--- src/rtl/mem_port_arbiter.sv ---
// mem_port_arbiter: round-robin arbiter sharing one memory port between
// instruction fetch (IF) and data access (MEM). One access in flight at a time.
// Optional watchdog: define MEM_PORT_ARB_TIMEOUT_EN to build the timeout
// counter and the sticky ERR state; otherwise BUSY waits indefinitely.
module mem_port_arbiter #(
    parameter int unsigned TIMEOUT_CYCLES = 16
) (
    input  logic        clk,
    input  logic        rst,
    input  logic        if_req,
    input  logic [31:0] if_addr,
    input  logic        mem_req,
    input  logic        mem_we,
    input  logic [31:0] mem_addr,
    input  logic [31:0] mem_wdata,
    input  logic        port_ready,
    input  logic [31:0] port_rdata,
    output logic        port_sel,
    output logic        port_valid,
    output logic        port_we,
    output logic [31:0] port_addr,
    output logic [31:0] port_wdata,
    output logic        if_done,
    output logic        mem_done,
    output logic [31:0] rd_data,
    output logic        stall_if,
    output logic        stall_mem,
    output logic        err
);

`ifdef MEM_PORT_ARB_TIMEOUT_EN
    typedef enum logic [1:0] {IDLE, BUSY_I, BUSY_D, ERR} state_t;
    localparam int unsigned WD_W = $clog2(TIMEOUT_CYCLES + 1);
    logic [WD_W-1:0] wd_cnt_q;
    logic            err_q;
`else
    typedef enum logic [1:0] {IDLE, BUSY_I, BUSY_D} state_t;
`endif

    localparam logic GRANT_IF  = 1'b0;
    localparam logic GRANT_MEM = 1'b1;

    state_t state_q;
    logic   last_grant_q;
    logic   sel_q;
    logic   valid_q;

    logic   grant_mem;
    logic   grant_if;
    logic   busy_i;
    logic   busy_d;

    // MEM wins when IF is idle or IF had the previous grant.
    assign grant_mem = mem_req & (~if_req | (last_grant_q == GRANT_IF));
    assign grant_if  = if_req & ~grant_mem;
    assign busy_i    = (state_q == BUSY_I);
    assign busy_d    = (state_q == BUSY_D);

    // Arbitration FSM with registered select/valid, grant history and watchdog.
    always_ff @(posedge clk) begin
        if (rst) begin
            state_q      <= IDLE;
            last_grant_q <= GRANT_IF;
            sel_q        <= 1'b0;
            valid_q      <= 1'b0;
`ifdef MEM_PORT_ARB_TIMEOUT_EN
            wd_cnt_q     <= '0;
            err_q        <= 1'b0;
`endif
        end else begin
            case (state_q)
                IDLE: begin
                    if (grant_mem) begin
                        state_q      <= BUSY_D;
                        last_grant_q <= GRANT_MEM;
                        sel_q        <= 1'b1;
                        valid_q      <= 1'b1;
`ifdef MEM_PORT_ARB_TIMEOUT_EN
                        wd_cnt_q     <= '0;
`endif
                    end else if (grant_if) begin
                        state_q      <= BUSY_I;
                        last_grant_q <= GRANT_IF;
                        sel_q        <= 1'b0;
                        valid_q      <= 1'b1;
`ifdef MEM_PORT_ARB_TIMEOUT_EN
                        wd_cnt_q     <= '0;
`endif
                    end
                end
                BUSY_I, BUSY_D: begin
                    if (port_ready) begin
                        state_q <= IDLE;
                        valid_q <= 1'b0;
                    end else begin
`ifdef MEM_PORT_ARB_TIMEOUT_EN
                        if (wd_cnt_q == WD_W'(TIMEOUT_CYCLES - 1)) begin
                            state_q <= ERR;
                            valid_q <= 1'b0;
                            err_q   <= 1'b1;
                        end
                        wd_cnt_q <= wd_cnt_q + 1'b1;
`endif
                    end
                end
`ifdef MEM_PORT_ARB_TIMEOUT_EN
                ERR: begin
                    state_q <= ERR;
                end
`endif
                default: begin
                    state_q <= IDLE;
                    valid_q <= 1'b0;
                end
            endcase
        end
    end

    // Outputs are forced low while reset is asserted so an aborted access
    // never produces a done pulse; data/address paths stay pass-through.
    assign port_sel   = sel_q & ~rst;
    assign port_valid = valid_q & ~rst;
    assign port_we    = busy_d & mem_we & ~rst;
    assign port_addr  = sel_q ? mem_addr : if_addr;
    assign port_wdata = mem_wdata;
    assign if_done    = busy_i & port_ready & ~rst;
    assign mem_done   = busy_d & port_ready & ~rst;
    assign rd_data    = port_rdata;
    assign stall_if   = if_req & ~if_done & ~rst;
    assign stall_mem  = mem_req & ~mem_done & ~rst;
`ifdef MEM_PORT_ARB_TIMEOUT_EN
    assign err        = err_q & ~rst;
`else
    assign err        = 1'b0;
`endif

endmodule

--- config.mk ---
export PLATFORM = asap7
export DESIGN_NAME = mem_port_arbiter
export DESIGN_NICKNAME = d
export VERILOG_FILES = /design/src/rtl/mem_port_arbiter.sv
export SDC_FILE = /design/constraint.sdc
export NUM_CORES = 1
export LEC_CHECK = 0
export BUFFER_PORTS_ARGS = -buffer_cell BUFx2_ASAP7_75t_R
export CAP_MARGIN = 5
export CORE_UTILIZATION = 25
export CORNER = TC
export CTS_CLUSTER_DIAMETER = 10
export CTS_CLUSTER_SIZE = 25
export DETAILED_ROUTE_END_ITERATION = 12
export PLACE_DENSITY = 0.78
export SETUP_SLACK_MARGIN = 40.0
export SYNTH_ARGS = -nofsm -noshare
export SYNTH_HDL_FRONTEND = slang
export SYNTH_SLANG_ARGS = --single-unit
--- constraint.sdc ---
# times in ps, capacitances in fF
create_clock -name clk -period 172 [get_ports clk]
set_input_delay 34.4 -clock clk [delete_from_list [all_inputs] [get_ports clk]]
set_output_delay 34.4 -clock clk [all_outputs]
set_load 2 [all_outputs]
-- Word level (Yosys, flattened, before mapping)
Cells that the tools add are included.
- add/subtract/negate cells: 0
- multipliers: 0
- div/mod/pow operators: 0
- magnitude comparators: 0
- equal/unequal tests: 4
- shift operators: 0
- muxes and demuxes: 11
- bitwise gates (word level): 21
- reductions and logical operators: 5
- operators by type and width (kind ; count):
    $mux 32 ; 1
    $and 1x1->1 ; 14
    $mux 2 ; 3
    $not 1->1 ; 6
    $mux 1 ; 5
    $pmux 2 s2 ; 1
    $reduce_and 2->1 ; 2
    $ne 3x3->1 const B ; 1
    $eq 2x1->1 const B ; 1
    $eq 2x2->1 const B ; 1
    $logic_not 2->1 ; 1
    $ne 2x2->1 const B ; 1
    $pmux 1 s2 ; 1
    $reduce_bool 2->1 ; 1
    $reduce_or 2->1 ; 1
    $or 1x1->1 ; 1
- register bits after elaboration: 4
- latch bits: 0
- memory bits (writable): 0
- bits in read-only memories: 0
- input bits: 134
- output and inout port bits: 104
- logic and storage cells: 44
- memories: 0

-- Depth between registers and ports, before layout
Gate-level depths: netlist of the first run.
- word-level depth: 8
- mapped depth: 5
- gate-level depth less buffers: 3

-- Worst setup path before layout of the first run
Ideal clock, no wire load.
- path kind: reg2out
- start: reg state_q[0]
- end: out stall_if
- arrival time: 146.5 ps
- required time: 137.6 ps
- setup slack: -8.9 ps
- cell stages (with the launch flop): 6
- path buffers: 2
- cell sequence: DFFHQNx1 BUFx4f INVx2 AND4x1 BUFx6f NOR3x2
- cells in the longest elaborated chain, start to end: 6
- RTL lines (what ; RTL line ; source):
    start, declared ; 43 ; state_t state_q;
    start signal, assigned ; 62 ; state_q <= IDLE;
    start signal, assigned ; 74 ; state_q <= BUSY_D;
    start signal, assigned ; 82 ; state_q <= BUSY_I;
    $eq 2x1->1 ; 56 ; assign busy_i = (state_q == BUSY_I);
    $and 1x1->1 (2 in a row) ; 126 ; assign if_done = busy_i & port_ready & ~rst;
    via if_done ; 23 ; output logic if_done,
    $not 1->1 ; 129 ; assign stall_if = if_req & ~if_done & ~rst;
    $and 1x1->1 (2 in a row) ; 129 ;
    end, declared ; 26 ; output logic stall_if,
The timed path passes the listed nets, and every way through them passes these cells.

-- Final worst setup path of the first run
- start: reg sel_q
- end: out port_addr[28]
- cells in the longest elaborated chain, start to end: 1
- RTL lines (what ; RTL line ; source):
    start, declared ; 45 ; logic sel_q;
    start signal, assigned ; 64 ; sel_q <= 1'b0;
    start signal, assigned ; 76 ; sel_q <= 1'b1;
    start signal, assigned ; 84 ; sel_q <= 1'b0;
    $mux 32 ; 124 ; assign port_addr = sel_q ? mem_addr : if_addr;
    end, declared ; 21 ; output logic [31:0] port_addr,
Every way passes these cells.

==> results.ini, run 1 <==
[status]
outcome = finished, violations left
violations = setup timing

[clock_network]
postCtsSetupBuffers = 0
clk_latency_ps = 35
cts_tree = done
htreeDepth = 1
cts.sinks = 4
clock_path_buffers = 2
cts_root_buffer = BUFx2
path_clk_slew_ps = 9
cts_inserted_buffers = 3

[setup_path]
r2r_start = sel_q$_SDFFE_PP0P_
critical_path_class = flop to primary output
crit_arrival_ps = 207
critical_path.startpoint = sel_q$_SDFFE_PP0P_
crit_chain = BUFx6f > AND2x2 > AO21x1 > BUFx2
cp.required_ps = 138
startpoint_type = flop
critPathCaptureType = primary output
critPathBufInv = 2
path_delay_family = flip-flops
cp_max_fo = 15
slowest_stage = DFFHQNx2
max_stage_delay_ps = 70

[power_and_ir_drop]
p_leak_nw = 22.0
p_comb_frac = 0.737
peakVddDrop_mv = 1.98
power_w = 0.000268
p_per_area_mw_per_mm2 = 11600
p_clk_frac = 0.131
p_int_w = 0.000176
power_frac_seq = 0.131
swShare = 0.344
net-switching-power_w = 0.0000924

[cells_and_area]
antenna_cells = 0
drive_gt1_frac = 0.778
areaGrowthSynthToFinish_pct = 48.2
layout.nets = 356

[synth]
synthTopCellsByArea = BUFx2, AND2x2, AO21x1, DFFHQNx1, OA211x2
yosys.area.top_type_share = 0.319
synthCells = 174
ys_seq_elements = 4
synth_top_flop_cell = DFFHQNx1
synthTopCellsByCount = BUFx2, AND2x2, AO21x1
synth_cell_type_count = 20
ys_seq_area_frac = 0.0750
synth_nets = 308
post-synth-top-area-cell = BUFx2
yosys.cell_count.top_type = BUFx2
syn_area_per_cell_um2 = 0.0893
syn_area_um2 = 15.5
async_reset_ff_frac = 0
yosys_warnings = 1

[timing]
min_period_over_period = 1.40
final_max_slew_viol_count = 0
fin_worst_skew_ps = 2.56
rsz0062_at_grt = yes
setup_ws_ps = -69.6
relSlewSlack = 0.870
tightest_slew_ps = 41.7
min_period_ps = 242
clock.fmax_mhz = 4140
hold_violations = 0
hold_slack_ps = 43.8
setup_violations = 41

[detailed_routing]
m2_length_um = 154
wl_m3_um = 155
drtIter0Drc = 25
routedWlPerCell_um = 1.62
drt_first_pass_iters = 3
drt-total-wl_um = 450
dr_wl_m4_um = 71
drtAntennaViolNets = 0
route.detailed.drc = 0
vias_per_cell = 5.59
via_count = 1549

[floorplan]
die_w_um = 9.88
io_pins = 238
rows = 28
core_um2 = 59.2
initial_core_util = 0.263
die-area_um2 = 97.7
die_y_um = 9.88

[place]
dp_slack_ps = -34.9
place.gp.congestion = 0.518
port_buffers = 108
dp_hpwl_um = 385

[global_route]
grt_overflow = 0
grt_pass1_wl_um = 686
grt_usage = 0.0535
grt_pass1_vias = 1557
grt_max_degree = 18

[worst_hold_path]
hp-start = mem_req
worst_hold_path_type = primary input to flop

[flow_run]
max-cap-violations = 0

worst min-delay path: stages:
cell and delay (ps):
BUFx2 18, AND4x1 17, OA21x2 22
path summary, 6_finish.rpt:
path	slack, ps	cells past startpoint	to
setup / recovery	-70	4	port_addr[28]
hold / removal	44	3	sel_q$_SDFFE_PP0P_
setup reg to reg	-15	4	state_q[0]$_SDFFE_PP0P_
hold reg to reg	97	3	valid_q$_SDFFE_PP0P_
cells by family after synthesis:
logic type / Yosys count / share of synthesized area
buf+inv: 83 / 0.403
simple gates: 44 / 0.263
compound gates: 42 / 0.256
flops: 4 / 0.0750
other cells: 1 / 0.00281
final cells by class:
class	instances	area (um2)
inverters	8	0.554
repair buffers	117	9.42
tie cells	1	0.0437
repair inverters	1	0.0875
fillers	311	36.2
flip-flops and latches	4	1.18
clock buffers	4	0.292
multi-input cells	86	9.83
well taps	56	1.63
sequential cells by signal, summed over array words and instances, names as in the netlist:
name     flops
sel_q        1
state_q      2
valid_q      1
routing by layer:
layer	vias up	GRT usage
M7	-	0
M4	126	0.0281
M2	663	0.104
M3	134	0.0829
M1	586	-
M6	4	0.0160
M5	36	0.0435
placed cells by master, fill, tap and decap left out, types with 2 or more instances in the layout:
cell type / count
BUFx2: 80
BUFx3: 36
AO21x1: 32
AND2x4: 28
AND2x2: 6
NOR2x1: 5
OA211x2: 5
BUFx6f: 5
INVx1: 4
OA21x2: 3
DFFHQNx1: 3
INVx2: 2
what timing repair did:
action / in CTS / in global routing
hold buffers: 0 / 0
gates resized for setup: 43 / 0
cloned: 1 / 0
setup endpoints to repair: 43 / 43
pin swaps: 5 / 0
per-stage QoR:
stage	setup TNS [ps]	std cells	area (um2)	util
floorplan	-154	174	17.6	-
global route	-2686	277	23.0	0.389
finish	-2374	277	23.0	0.389
detailed placement	-1091	272	21.7	0.367
global placement	-1018	272	21.7	0.367
CTS	-2416	277	23.0	0.389
power by group through the flow:
| stage | logic [W] | clock network, W | registers [W] |
|---|---|---|---|
| finish | 0.000198 | 0.0000352 | 0.0000352 |
| detailed placement | 0.000185 | 0 | 0.0000357 |
| global placement | 0.000183 | 0 | 0.0000356 |
| floorplan | 0.000166 | 0 | 0.0000335 |
| CTS | 0.000200 | 0.0000359 | 0.0000353 |
| global route | 0.000206 | 0.0000390 | 0.0000354 |
Power figures use the tool's default switching activity.
==> run 2: changes to the inputs <==
PLACE_DENSITY = 0.74   (was 0.78)
==> results.ini, run 2 (synthesis results as in run 1) <==
[status]
violations = setup timing  ; unchanged
outcome = finished, violations left  ; unchanged

[setup_path]
r2r_start = sel_q$_SDFFE_PP0P_  ; unchanged
startpoint_type = flop  ; unchanged
rrSetupSlack_ps = -18  ; was -15 ps
r2r_end = state_q[0]$_SDFFE_PP0P_  ; unchanged
critPathCaptureType = primary output  ; unchanged
cp.required_ps = 138  ; about the same
rr_worst_depth = 4  ; unchanged
critical_path_class = flop to primary output  ; unchanged
crit_arrival_ps = 209  ; was 207 ps
cp_max_fo = 22  ; was 15

[detailed_routing]
drt-total-wl_um = 470  ; was 450 um
wl_m3_um = 165  ; was 155 um
route.detailed.drc = 0  ; unchanged
routedWlPerCell_um = 1.67  ; was 1.62 um
via_count = 1557  ; was 1,549
vias_per_cell = 5.52  ; was 5.59
drtIter0Drc = 17  ; was 25
drtAntennaViolNets = 0  ; unchanged
drt_first_pass_iters = 2  ; was 3
m2_length_um = 148  ; was 154 um
dr_wl_m4_um = 86  ; was 71 um

[floorplan]
core_um2 = 59.2  ; unchanged
die_y_um = 9.88  ; unchanged
die-area_um2 = 97.7  ; unchanged
io_pins = 238  ; unchanged
rows = 28  ; unchanged
initial_core_util = 0.263  ; unchanged
die_w_um = 9.88  ; unchanged

[timing]
min_period_over_period = 1.42  ; was 1.40
setup_violations = 41  ; unchanged
relSlewSlack = 0.864  ; was 0.870
setup-tns-final_ps = -2417  ; was -2374 ps
hold_violations = 0  ; unchanged
fin_worst_skew_ps = 2.10  ; was 2.56 ps
tightest_slew_ps = 43.4  ; was 41.7 ps
clock.fmax_mhz = 4100  ; was 4140 MHz
final_max_slew_viol_count = 0  ; unchanged
rsz0062_at_grt = yes  ; unchanged
min_period_ps = 244  ; was 242 ps
setup_ws_ps = -71.8  ; was -69.6 ps

[clock_network]
clk_latency_ps = 35  ; about the same
cts_inserted_buffers = 3  ; unchanged
clock_path_buffers = 2  ; unchanged
cts_tree = done  ; unchanged
cts.sinks = 4  ; unchanged
path_clk_slew_ps = 10  ; was 9 ps
cts_root_buffer = BUFx2  ; unchanged
htreeDepth = 1  ; unchanged

[cells_and_area]
num-fill-cells = 308  ; was 311
largest_register_ff_count = 2  ; unchanged
top_register = state_q  ; unchanged
antenna_cells = 0  ; unchanged
mostFrequentLayoutCells = BUFx2, AO21x1, AND2x4  ; was BUFx2, BUFx3, AO21x1
drive_gt1_frac = 0.783  ; was 0.778
layout.nets = 361  ; was 356
areaGrowthSynthToFinish_pct = 49.9  ; was 48.2%
final_common_cell = BUFx2  ; unchanged
reg.largest.list = state_q (2), sel_q (1), valid_q (1)  ; unchanged

[global_route]
grt_max_degree = 34  ; was 18
grt_pass1_vias = 1528  ; was 1,557
grt_usage = 0.0555  ; was 0.0535
grt_overflow = 0  ; unchanged
grt_pass1_wl_um = 706  ; was 686 um

[worst_hold_path]
hold_depth = 3  ; unchanged
min_to = sel_q$_SDFFE_PP0P_  ; unchanged
hp-start = mem_req  ; unchanged
worst_hold_path_type = primary input to flop  ; unchanged

[power_and_ir_drop]
p_per_area_mw_per_mm2 = 11500  ; was 11,600 mW/mm2
power_w = 0.000268  ; about the same
peakVddDrop_mv = 1.78  ; was 1.98 mV
p_leak_nw = 22.3  ; was 22.0 nW

[place]
dp_hpwl_um = 398  ; was 385 um
place.gp.congestion = 0.514  ; was 0.518
port_buffers = 108  ; unchanged

[flow_run]
max-cap-violations = 0  ; unchanged

## run 2: changes by cell type in the layout (fill, tap and decap cells not counted)
cell	change
INVx11	-1
BUFx3	-15
BUFx6f	+1
BUFx10	+1
BUFx2	+19
INVx6	+1
INVx4	-1
## run 2: timing repair
item                                    4_1_cts  5_1_grt
endpoints found under the setup margin       43       43
hold buffers                                  0        0
pin swaps                                     6        0
resized for setup                            23        2
setup buffers                                 3        2
## run 2: layout make-up
cell class / instances / area (um2) / area share
clock buffers: 4 / 0.292 / 0.0125
tie cells: 1 / 0.0437 / 0.00188
well taps: 56 / 1.63 / 0.0701
inverters: 8 / 0.481 / 0.0207
repair buffers: 123 / 9.84 / 0.422
multi-input cells: 86 / 9.83 / 0.422
flip-flops and latches: 4 / 1.18 / 0.0507
## run 2: worst max-delay path by stage
stage / to / slack, ps / startpoint
final: port_addr[0] / -72 / sel_q$_SDFFE_PP0P_
after global routing: port_addr[0] / -78 / sel_q$_SDFFE_PP0P_
after CTS: port_addr[20] / -71 / sel_q$_SDFFE_PP0P_
after detailed placement: port_addr[0] / -36 / sel_q$_SDFFE_PP0P_
after global placement: port_addr[1] / -35 / sel_q$_SDFFE_PP0P_
after floorplan: stall_if / -7 / state_q[0]$_SDFFE_PP0P_
## run 2: worst max-delay path: stages, from the launching register on
cell	delay (ps)
DFFHQNx2	63
BUFx10	35
AND2x2	28
AO21x1	21
BUFx2	21
## run 2: where the power goes
part           internal [W]   total, W  switching [W]
Combinational      0.000120   0.000198      0.0000772
Clock             0.0000232  0.0000356      0.0000124
Sequential        0.0000319  0.0000346     0.00000273
## run 2: routing by layer
metal,vias up,global-route usage,share of wire
M7,-,0,0
M6,0,0.0167,0.023
M3,147,0.0883,0.35
M1,596,-,-
M5,26,0.0418,0.13
M4,140,0.0397,0.18
M2,648,0.0987,0.31
## run 2: metrics by stage
step | hold slack (ps) | instances | setup WS (ps) | util | cell area [um2]
final | 44.5 | 282 | -71.8 | 0.394 | 23.3
after global routing | 43.1 | 282 | -78.0 | 0.394 | 23.3
after CTS | 43.4 | 280 | -71.4 | 0.389 | 23.1
after detailed placement | 68.8 | 273 | -36.1 | 0.369 | 21.9
after global placement | 68.8 | 273 | -35.0 | 0.369 | 21.9
after floorplan | 44.1 | 174 | -7.45 | - | 17.6
